File: src/rtl/divider_iterative.sv
// Iterative unsigned restoring divider: one quotient bit per clock, WIDTH steps per operation.
// Start/done handshake: pulse valid_in, then poll valid_out (held until the next accepted start).
module divider_iterative #(
  parameter int WIDTH = 32
) (
  input  logic             clk,
  input  logic             reset,
  input  logic             valid_in,
  input  logic [WIDTH-1:0] a,
  input  logic [WIDTH-1:0] b,
  output logic             valid_out,
  output logic [WIDTH-1:0] q,
  output logic [WIDTH-1:0] r,
  output logic             div_by_zero
);

  localparam int CW = $clog2(WIDTH + 1);

  typedef enum logic [1:0] {IDLE, BUSY, DONE} state_t;

  state_t           state_q, state_d;
  logic [WIDTH-1:0] dvd_q, dvd_d;
  logic [WIDTH-1:0] dvs_q, dvs_d;
  logic [WIDTH:0]   p_q, p_d;
  logic [WIDTH:0]   p_shift;
  logic [CW-1:0]    cnt_q, cnt_d;
  logic [WIDTH-1:0] q_q, q_d;
  logic [WIDTH-1:0] r_q, r_d;
  logic             vld_q, vld_d;
  logic             dbz_q, dbz_d;
  logic             qbit;

  always_ff @(posedge clk or posedge reset) begin
    if (reset) begin
      state_q <= IDLE;
      dvd_q   <= '0;
      dvs_q   <= '0;
      p_q     <= '0;
      cnt_q   <= '0;
      q_q     <= '0;
      r_q     <= '0;
      vld_q   <= 1'b0;
      dbz_q   <= 1'b0;
    end else begin
      state_q <= state_d;
      dvd_q   <= dvd_d;
      dvs_q   <= dvs_d;
      p_q     <= p_d;
      cnt_q   <= cnt_d;
      q_q     <= q_d;
      r_q     <= r_d;
      vld_q   <= vld_d;
      dbz_q   <= dbz_d;
    end
  end

  // The dividend register doubles as the quotient register: quotient bits enter at the LSB
  // as dividend bits leave at the MSB. The WIDTH+1 bit partial remainder never overflows.
  always_comb begin
    p_shift = {p_q[WIDTH-1:0], dvd_q[WIDTH-1]};
    qbit    = (p_shift >= {1'b0, dvs_q});
    state_d = state_q;
    dvd_d   = dvd_q;
    dvs_d   = dvs_q;
    p_d     = p_q;
    cnt_d   = cnt_q;
    q_d     = q_q;
    r_d     = r_q;
    vld_d   = vld_q;
    dbz_d   = dbz_q;
    case (state_q)
      IDLE, DONE: begin
        if (valid_in) begin
          dvd_d   = a;
          dvs_d   = b;
          p_d     = '0;
          cnt_d   = CW'(WIDTH);
          vld_d   = 1'b0;
          dbz_d   = 1'b0;
          state_d = BUSY;
        end
      end
      BUSY: begin
        p_d   = qbit ? (p_shift - {1'b0, dvs_q}) : p_shift;
        dvd_d = {dvd_q[WIDTH-2:0], qbit};
        cnt_d = cnt_q - CW'(1);
        if (cnt_q == CW'(1)) begin
          q_d     = dvd_d;
          r_d     = p_d[WIDTH-1:0];
          vld_d   = 1'b1;
          dbz_d   = (dvs_q == '0);
          state_d = DONE;
        end
      end
      default: state_d = IDLE;
    endcase
  end

  assign valid_out   = vld_q;
  assign q           = q_q;
  assign r           = r_q;
  assign div_by_zero = dbz_q;

endmodule

File: config.mk
export PLATFORM = asap7
export DESIGN_NAME = divider_iterative
export DESIGN_NICKNAME = d
export VERILOG_FILES = /design/src/rtl/divider_iterative.sv
export SDC_FILE = /design/constraint.sdc
export NUM_CORES = 1
export LEC_CHECK = 0
export BUFFER_PORTS_ARGS = -buffer_cell BUFx2_ASAP7_75t_R
export CELL_PAD_IN_SITES_DETAIL_PLACEMENT = 1
export CELL_PAD_IN_SITES_GLOBAL_PLACEMENT = 1
export CORE_UTILIZATION = 44
export CORNER = TC
export DETAILED_ROUTE_END_ITERATION = 10
export PLACE_DENSITY_LB_ADDON = 0.1
export SETUP_SLACK_MARGIN = 15.0
export SYNTH_ARGS = -nofsm -noshare
export SYNTH_HDL_FRONTEND = slang
export SYNTH_SLANG_ARGS = --single-unit
File: constraint.sdc
# times in ps, capacitances in fF
create_clock -name clk -period 500 [get_ports clk]
set_input_delay 50 -clock clk [delete_from_list [all_inputs] [get_ports clk]]
set_output_delay 50 -clock clk [all_outputs]
set_load 2 [all_outputs]
# == Word level (Yosys, flattened, before mapping) ==
# Cells that the tools add are included.
# totals
out_inout_bits,66
input_bits,67
register_bits,170
wordCells,41
# classes
add_sub_neg,2
n_eq_ne,5
n_mux,15
magnitude_cmp,1
reduce_logical,9
# op_table
op,n
$pmux W32 S2,2
$mux W32,3
$ge A33 B32 Y1,1
$logic_not A32 Y1,1
$sub A32 B32 Y32,1
$pmux W6 S2,1
$reduce_and A2 Y1,4
$eq A6 B1 Y1 const B,1
$mux W6,1
$sub A6 B1 Y6 const B,1
$mux W2,2
$ne A2 B2 Y1 const B,2
$pmux W1 S2,2
$pmux W2 S2,1
$mux W1,3
$reduce_and A3 Y1,1
$eq A2 B1 Y1 const B,1
$eq A2 B2 Y1 const B,1
$logic_not A2 Y1,1
$reduce_bool A2 Y1,1
$reduce_or A2 Y1,1

# == Logic depth before layout (Yosys ltp) ==
# Gate-level depths: netlist of run 1.
# depth
ltp_word,4
ltp_mapped,12
mapped_depth_nobuf,11

# == Least setup slack after synthesis of run 1 ==
# Ideal clock, no wire load.
# synth_path
kind,register -> register
from,register dvs_q[23]
to,register p_q[12]
path_stages_with_launch,11
required_ps,473.2
t_arrival_ps,375.9
setup_slack_ps,97.3
period_less_slack_ps,402.7
n_path_buf,1
setup_ps,26.8
cell_sequence,DFFASRHQNx1 > XNOR2x2 > AND4x2 > AND4x1 > AND5x1 > OA33x2 > AO21x2 > BUFx6f > OA21x2 > XNOR2x2 > OAI22x1
# synth_via
elab_chain_cells,3
# synth_rtl
element,line,rtl
from (decl),23,"logic [WIDTH-1:0] dvs_q, dvs_d;"
from (signal assigned),47,dvs_q <= dvs_d;
$ge A33 B32 Y1,61,"qbit = (p_shift >= {1'b0, dvs_q});"
$mux W32,84,"p_d = qbit ? (p_shift - {1'b0, dvs_q}) : p_shift;"
$pmux W32 S2,71,case (state_q)
to (signal assigned),48,p_q <= p_d;
to (decl),24,"logic [WIDTH:0] p_q, p_d;"
# No other way between the ends.
# A chain may end at the register's enable or synchronous reset.

# == Final worst setup path of run 1 ==
# layout_path
from,register dvs_q[21]
to,register p_q[31]
# layout_via
elab_chain_cells,3
word_cells_on_any_way,4
classes_between,1 x add/sub; 1 x order compare; 2 x mux
# layout_rtl
element,line
$sub A32 B32 Y32 or $ge A33 B32 Y1 (tied branches),"84, 61"
$mux W32 *,84
$pmux W32 S2 *,71
# Mark *: on every way between the ends. The rest lies on a longest branch, timed or not.

==> impl_metrics.toml, run 1 <==
[pwr]
p_comb_frac = 0.628
total_leakage_power_nw = 132
swShare = 0.418
clock_power_share = 0.105
powerDensity_nw_per_um2 = 17100
pwr-share-seq = 0.267
vdd_drop_max_uv = 4190
power.internal_mw = 1.90
switchingPower_mw = 1.37

[yosys]
synth_compound_area_frac = 0.289
synthTopCellsByCount = "170 x DFFASRHQNx1, 152 x INVx1, 106 x AO21x1"
synth_top_area_cell = "DFFASRHQNx1"
synth-async-reset-ratio = 1.00
ys_seq_area_frac = 0.399
synth_top_area_frac = 0.399
synthSimpleGateAreaFrac = 0.157
syn_area_sq_um = 161
synth_flop_cell = "DFFASRHQNx1"
synth-adder-area-share = 0.00614
synthCells = 1148
synth_xor_area_frac = 0.0725
yosys_warnings = 1
yosysMostFrequentCell = "DFFASRHQNx1"
synth-seq-cells = 170
yosysUniqueCellTypes = 49
synth_area_leaders = "DFFASRHQNx1 40%, OA21x2 6.3%, AO21x1 5.7%"
synth_comb_area_leader = "compound AO/OA/AOI/OAI gates"
synth.avg_cell_area_sq_um = 0.141

[clocking]
cts_tree = "done"
cts_setup_buffers = 0
clkSinkCount = 170
cts.repair.resized = 0
ctsHtreeMaxLevel = 4
insertion_delay_ps = 89
cts-root-buf = "BUFx4"
postCtsHoldBufs = 88
cts_buffers = 17
clkTransAtPathRegs_ps = 18
clockBufferDepth = 2

[grt]
grt_pass1_wl_um = 6360
groute.usage.overall = 0.112
grt_max_degree = 103
grt_pass1_vias = 11700
grt_overflow_total = 0

[timing]
maxSlewViolCount = 34
relSlewSlack = -0.0694
setup_tns_ps = 0
setup_viol = 0
fmax_mhz = 2100
fin_skew_ps = 7.29
timing.final.crit_period_ps = 477
rsz0062_at_grt = "no"
post-route-period-util = 0.954
final_hold_viol_count = 0
tightest_slew_ps = 342
setup_slack_ps = 23.2

[worst_setup_path]
crit_path_start_kind = "register"
crit_type = "reg2reg"
worst-path-max-fanout = 12
path_cells = "XNOR2x1 -> AND4x2 -> AND4x1 -> AND5x1 -> OA33x2 -> AOI21x1 -> NAND2x2 -> AO31x2 -> AO31x2"
cp_num_buf_inv = 0
critPathTopFamily = "simple AND/OR/NAND/NOR gates"
cpPeakStageDelay_ps = 93
worst_path_most_repeated_cell = "AO31x2"
cp_data_required_time_ps = 566
end_kind = "register"
cp_data_arrival_time_ps = 543
crit_slowest_cell = "DFFASRHQNx1"

[placement]
portBuffers = 132
place_congestion = 0.631
place_hpwl_um = 3010
post-place-ws_ps = 35.1

[layout]
drive_above_1_share = 0.405
antenna_cells = 0
area_growth_syn_to_layout_pct = 18.5
layout.nets = 1587

[detailed_routing]
antenna_left = 0
wl_per_cell_um = 2.49
via_count = 12400
drtPass1Iterations = 4
remaining_drc_errors = 0
via_per_inst = 7.44
drt_iter0_drc = 313
finalWirelength_um = 4160

[floorplanning]
num_io_pins = 133
initial_utilization = 0.447
row_count = 70
core_area_sq_um = 361
dieHeight_um = 21.2
die_w_um = 21.2
die_area_sq_um = 448

[run_status]
outcome = "finished with violations"
failed_checks = "max-slew violations"

[hold_path]
hold_path.class = "in2async"

[flow_run]
maxCapViolations = 0
## metrics by stage
step | utilization | std cells | total power, mW | area (sq um) | hold slack [ps]
detailed placement | 0.497 | 1551 | 2.92 | 180 | 63.8
CTS | 0.530 | 1671 | 3.27 | 191 | 8.36
finish | 0.530 | 1672 | 3.27 | 191 | 7.73
global route | 0.530 | 1672 | 3.39 | 191 | 6.54
global placement | 0.497 | 1551 | 2.90 | 180 | 63.5
floorplan | - | 1317 | 2.63 | 169 | 59.2
## power groups by stage
stage	sequential, mW	combinational (mW)	clock (mW)
6_report	0.873	2.05	0.343
5_1_grt	0.886	2.14	0.359
4_1_cts	0.874	2.05	0.347
3_5_place_dp	0.883	2.03	0
3_3_place_gp	0.881	2.02	0
2_1_floorplan	0.842	1.79	0
## state kept, by name (all words and copies together) (netlist names)
name	flops
p_q	32
div_by_zero	1
dvs_q	32
state_q	2
cnt_q	6
valid_out	1
r	32
q	32
dvd_q	32
## path summary, 6_finish.rpt
| path | to | cells after the start | slack, ps | from |
|---|---|---|---|---|
| max | p_q[31] | 9 | 23 | dvs_q[21] |
| min | q[3] | 4 | 8 | reset |
| max reg2reg | p_q[31] | 9 | 23 | dvs_q[21] |
| min reg2reg | r[23] | 1 | 63 | r[23] |
| max in group asynchronous | r[9] | 5 | 338 | reset |
| min in group clk | dvd_q[23] | 4 | 13 | a[23] |
## final cells by class
class | count | area [sq um]
clock buffer | 22 | 4.04
clock inverter | 10 | 1.24
fill | 2517 | 170
inverter | 152 | 6.71
multi-input combinational | 758 | 84.7
sequential | 170 | 64.4
tap | 140 | 4.08
tie | 170 | 7.44
timing repair buffer | 250 | 18.8
## cell usage in the layout (no fill, tap or decap), types with 28 or more instances in the layout
cell type    instances
OR2x2               28
XNOR2x2             46
OA21x2             100
NAND2x1             38
AND2x2              86
DFFASRHQNx1        170
AO21x1             106
AO32x1              43
OA211x2             35
TIEHIx1            170
INVx1              151
BUFx2              223
OR3x1               30
AOI21x1             30
## worst reg2reg max path, stage delays in order, from the launching register on
cell         delay, ps
DFFASRHQNx1         93
XNOR2x1             40
AND4x2              49
AND4x1              38
AND5x1              44
OA33x2              32
AOI21x1             37
NAND2x2             56
AO31x2              44
AO31x2              23
## per-layer routing
metal,global-route usage,wire length [um],share of wire,vias up
M1,-,-,-,4545
M2,0.264,1640,0.39,7161
M3,0.230,2080,0.50,625
M4,0.0256,329,0.079,113
M5,0.0263,106,0.025,0
M6,0,0,0,0
M7,0,0,0,-
## kinds of logic (layout without fill, tap and decap cells)
group / after synthesis / count (layout)
xor+xnor: 71 / 71
fa+ha+maj: 7 / 7
other cells: 1 / 170
simple gates: 276 / 276
flops: 170 / 170
buf+inv: 219 / 434
compound gates: 404 / 404
No activity file was read; power rests on OpenSTA's default activity.
==> inputs of run 2 (changes only) <==
==> constraint.sdc (replaced) <==
# times in ps, capacitances in fF
create_clock -name clk -period 390 [get_ports clk]
set_input_delay 39 -clock clk [delete_from_list [all_inputs] [get_ports clk]]
set_output_delay 39 -clock clk [all_outputs]
set_load 2 [all_outputs]
==> run 2 against run 1 <==
The flow finishes with violations (negative hold slack, negative setup slack). Largest cell class unchanged. Routed wire length is 9.4% higher. Die area stayed put. Setup slack lost 52 ps. First-iteration DRC count down 0.64%. Clock skew down 1.2 ps. Largest power group unchanged. Sequential share of layout area decreased by 2.7 points. Sequential power rose by 21%.
==> impl_metrics.toml, run 2 (synthesis results as in run 1) <==
[placement]
place_hpwl_um = 3240
post-place-ws_ps = -31.9
placedCellCount = 1665
portBuffers = 132
place_congestion = 0.624

[clocking]
clkTransAtPathRegs_ps = 18
insertion_delay_ps = 89
cts_tree = "done"
cts-root-buf = "BUFx4"
cts_buffers = 17
ctsHtreeMaxLevel = 4
clockBufferDepth = 2
clkSinkCount = 170

[worst_setup_path]
reg2reg_from = "dvs_q[23]"
endpoint = "p_q[5]"
ff2ff_setup_slack_ps = -28
r2r_end = "p_q[5]"
crit_slowest_cell = "DFFASRHQNx1"
crit_type = "reg2reg"
worst-path-max-fanout = 6
crit_path_start_kind = "register"
path_cells = "XNOR2x2 -> AND4x2 -> AND4x1 -> AND5x1 -> OA33x2 -> AOI21x1 -> BUFx3 -> AO21x1 -> XNOR2x1 -> OAI22x1"
cp_data_arrival_time_ps = 481
crit_start = "dvs_q[23]"
cpPeakStageDelay_ps = 65
cp_data_required_time_ps = 452
end_kind = "register"
worst_r2r_path_depth = 10

[detailed_routing]
wl_per_cell_um = 2.46
wl_m4_um = 401
finalWirelength_um = 4550
drtPass1Iterations = 4
drt_iter0_drc = 311
via_per_inst = 7.31
wl_m3_um = 2320
antenna_left = 0
via_count = 13600
remaining_drc_errors = 0
m2Wirelength_um = 1720

[timing]
relSlewSlack = 0.457
rsz0062_at_grt = "yes"
maxSlewViolCount = 0
tightest_slew_ps = 174
setup_viol = 64
hold_ws_ps = -1.46
post-route-period-util = 1.07
fin_skew_ps = 6.07
final_hold_viol_count = 4
fmax_mhz = 2390
setup_slack_ps = -28.3
timing.final.crit_period_ps = 418

[pwr]
switchingPower_mw = 1.86
total_leakage_power_nw = 156
powerDensity_nw_per_um2 = 22200
vdd_drop_max_uv = 5890
clock_power_share = 0.092
p_comb_frac = 0.679
swShare = 0.403
pwr-share-seq = 0.228
power.internal_mw = 2.76

[grt]
groute.usage.overall = 0.120
grt_max_degree = 65
grt_overflow_total = 0
grt_pass1_wl_um = 6820
grt_pass1_vias = 12400

[layout]
final_cells = 1853
antenna_cells = 0
utilization = 0.577
final_cell_mix = "256 x BUFx2, 170 x DFFASRHQNx1, 170 x TIEHIx1, 160 x BUFx3, 146 x INVx1"
final_common_cell = "BUFx2"
drive_above_1_share = 0.474
area_growth_syn_to_layout_pct = 29.0
layout.nets = 1771

[floorplanning]
num_io_pins = 133
row_count = 70
die_w_um = 21.2
initial_utilization = 0.447
core_area_sq_um = 361
dieHeight_um = 21.2
die_area_sq_um = 448

[run_status]
outcome = "finished with violations"
failed_checks = "negative hold slack, negative setup slack"

[hold_path]
hold_path.class = "in2async"

[flow_run]
maxCapViolations = 0
## run 2: worst min path at each step
stage / endpoint / slack, ps / depth (start not counted)
2_1_floorplan: state_q[1] / 48 / 2
3_3_place_gp: r[26] / 63 / 1
3_5_place_dp: r[19] / 63 / 1
4_1_cts: dvd_q[6] / 0.1 / 4
5_1_grt: q[1] / -2 / 4
6_report: q[1] / -1 / 4
## run 2: routing by layer
metal,up-vias,track usage
M3,812,0.254
M5,4,0.0269
M2,7698,0.277
M1,4913,-
M7,-,0
M6,0,0
M4,127,0.0254
## run 2: stage by stage
stage | total power, mW | instance area [sq um] | TNS (ps)
6_report | 4.62 | 208 | -1008
5_1_grt | 4.78 | 208 | -1531
4_1_cts | 4.55 | 205 | -567
3_5_place_dp | 4.03 | 190 | -1059
3_3_place_gp | 4.01 | 190 | -602
2_1_floorplan | 3.38 | 169 | -63.9
## run 2: worst max-delay path, delay by kind of cell (launching register included)
family | cells | cell delay, ps
AOI/OAI and AO/OA | 4 | 104
xor gates and xnor gates | 2 | 66
buffers and inverters | 1 | 36
DFF | 1 | 65
and+or+nand+nor | 3 | 117
## run 2: cell type report
cell class | count | area (sq um)
tie cells | 170 | 7.44
flip-flops and latches | 170 | 64.4
clock inverters | 8 | 1.15
clock buffers | 21 | 4.02
multi-input cells | 760 | 85.3
well taps | 140 | 4.08
fillers | 2690 | 153
inverters | 152 | 6.78
repair buffers | 432 | 35.1
## run 2: timing repair
item / 4_1_cts / 5_1_grt
gates cloned: 1 / 3
setup buffers: 15 / 18
setup endpoints to repair: 66 / 66
endpoints found under the hold margin: 127 / 12
gates resized for setup: 13 / 8
hold buffers: 111 / 12
pin swaps: 43 / 30
## run 2: power by group through the flow
| stage | clock, mW | combinational [mW] | sequential [mW] |
|---|---|---|---|
| 2_1_floorplan | 0 | 2.30 | 1.08 |
| 3_3_place_gp | 0 | 2.94 | 1.06 |
| 3_5_place_dp | 0 | 2.96 | 1.07 |
| 4_1_cts | 0.430 | 3.06 | 1.06 |
| 5_1_grt | 0.446 | 3.27 | 1.07 |
| 6_report | 0.426 | 3.14 | 1.06 |
==> inputs of run 3 (changes only) <==
--- a/config.mk
+++ b/config.mk
@@ -11,6 +11,8 @@
 export CORE_UTILIZATION = 44
 export CORNER = TC
 export DETAILED_ROUTE_END_ITERATION = 10
+export GPL_ROUTABILITY_DRIVEN = 1
+export HOLD_SLACK_MARGIN = 15.0
 export PLACE_DENSITY_LB_ADDON = 0.1
 export SETUP_SLACK_MARGIN = 15.0
 export SYNTH_ARGS = -nofsm -noshare
==> run 3 against run 2 <==
The flow finishes with violations (negative setup slack). Routed wire length grew 0.90%. Critical path depth is the same. Final area grew 1.4%. Count of clock-buffer cells in the layout is the same. Power grew 0.52%. Flip-flop and latch count is the same.
==> impl_metrics.toml, run 3 (synthesis results as in run 1) <==
[timing]
rsz0062_at_grt = "yes"
final_hold_viol_count = 0
post-route-period-util = 1.06
setup_slack_ps = -23.8
fmax_mhz = 2420
fin_skew_ps = 6.45
relSlewSlack = 0.388
maxSlewViolCount = 0
tightest_slew_ps = 196
setup_viol = 64
timing.final.crit_period_ps = 414

[placement]
place_hpwl_um = 3240
portBuffers = 132
place_congestion = 0.624
place_area_sq_um = 190
post-place-ws_ps = -31.9
placedCellCount = 1665

[run_status]
failed_checks = "negative setup slack"
outcome = "finished with violations"

[layout]
final_cell_mix = "297 x BUFx2, 170 x DFFASRHQNx1, 170 x TIEHIx1, 160 x BUFx3, 146 x INVx1"
antenna_cells = 0
drive_above_1_share = 0.486
design_area_sq_um = 211
final_common_cell = "BUFx2"
layout.nets = 1810
final_cells = 1892
area_growth_syn_to_layout_pct = 30.8

[grt]
grt_pass1_vias = 12700
grt_max_degree = 59
grt_pass1_wl_um = 6970
groute.usage.overall = 0.123
grt_overflow_total = 0

[detailed_routing]
wl_m3_um = 2370
drt_iter0_drc = 311
antenna_left = 0
via_count = 13700
via_per_inst = 7.24
drtPass1Iterations = 4
finalWirelength_um = 4590
m2Wirelength_um = 1740
wl_m4_um = 378
wl_per_cell_um = 2.43
remaining_drc_errors = 0

[hold_path]
whs_path_depth = 5
min-delay-start = "a[6]"
holdPathEnd = "dvd_q[6]"
hold_path.class = "in2reg"

[pwr]
vdd_drop_max_uv = 6010
powerDensity_nw_per_um2 = 22000
total_leakage_power_nw = 159

[clocking]
cts_buffers = 17
clkTransAtPathRegs_ps = 18
ctsHtreeMaxLevel = 4
clockBufferDepth = 2
insertion_delay_ps = 89
cts_tree = "done"
clkSinkCount = 170
cts-root-buf = "BUFx4"

[floorplanning]
core_area_sq_um = 361
dieHeight_um = 21.2
die_w_um = 21.2
die_area_sq_um = 448
row_count = 70
initial_utilization = 0.447
num_io_pins = 133

[worst_setup_path]
reg2reg_from = "dvs_q[0]"
end_kind = "register"
cp_data_arrival_time_ps = 476
worst_r2r_path_depth = 10
worst-path-max-fanout = 6
crit_type = "reg2reg"
crit_path_start_kind = "register"
cp_data_required_time_ps = 453
r2r_end = "p_q[6]"
ff2ff_setup_slack_ps = -24

[flow_run]
maxCapViolations = 0
==> run 3: critical path: stages (launching register included) <==
cell and delay (ps):
DFFASRHQNx1 80, XNOR2x2 38, AND3x1 25, AND4x1 36, AND5x1 44, OA33x2 32, AOI21x1 24, BUFx3 35
AO21x1 28, XNOR2x1 27, OAI22x1 16
==> run 3: worst max-delay path by stage <==
stage | from | endpoint | slack (ps) | cells past startpoint
floorplan | dvs_q[23] | p_q[12] | -10 | 10
global route | p_q[22] | p_q[6] | -33 | 10
global placement | p_q[21] | r[13] | -24 | 9
CTS | p_q[22] | p_q[5] | -19 | 10
finish | dvs_q[0] | p_q[6] | -24 | 10
detailed placement | p_q[21] | r[13] | -32 | 9
==> run 3: what timing repair did <==
| item | 4_1_cts | 5_1_grt |
|---|---|---|
| gates resized for setup | 13 | 7 |
| setup endpoints to repair | 66 | 66 |
| setup buffers | 15 | 18 |
| hold buffers | 160 | 4 |
| gates cloned | 1 | 1 |
| endpoints found under the hold margin | 127 | 4 |
| pin swaps | 43 | 29 |
==> run 3: area by class of cell <==
cell class | count | area [sq um]
sequential | 170 | 64.4
multi-input combinational | 759 | 85.3
fill | 2695 | 150
clock buffer | 21 | 4.02
clock inverter | 8 | 1.15
timing repair buffer | 472 | 38.0
tap | 140 | 4.08
inverter | 152 | 6.78
tie | 170 | 7.44
==> run 3: power by group <==
| group | switching (mW) | internal (mW) |
|---|---|---|
| clock network | 0.204 | 0.222 |
| registers | 0.158 | 0.899 |
| logic | 1.51 | 1.66 |
==> run 3: per-layer routing <==
| layer | GRT usage | vias up | part of all wire |
|---|---|---|---|
| M1 | - | 4989 | - |
| M2 | 0.285 | 7803 | 0.38 |
| M3 | 0.260 | 790 | 0.52 |
| M4 | 0.0254 | 109 | 0.082 |
| M5 | 0.0260 | 2 | 0.022 |
| M6 | 0 | 0 | 0 |
| M7 | 0 | - | 0 |
==> run 3: metrics by stage <==
stage	utilization	total power, mW	setup TNS, ps	hold WS [ps]
global route	0.585	4.81	-1304	15.2
CTS	0.578	4.59	-567	15.2
global placement	0.526	4.01	-602	63.2
detailed placement	0.526	4.03	-1059	63.3
finish	0.585	4.65	-808	20.2
floorplan	-	3.38	-63.9	48.2
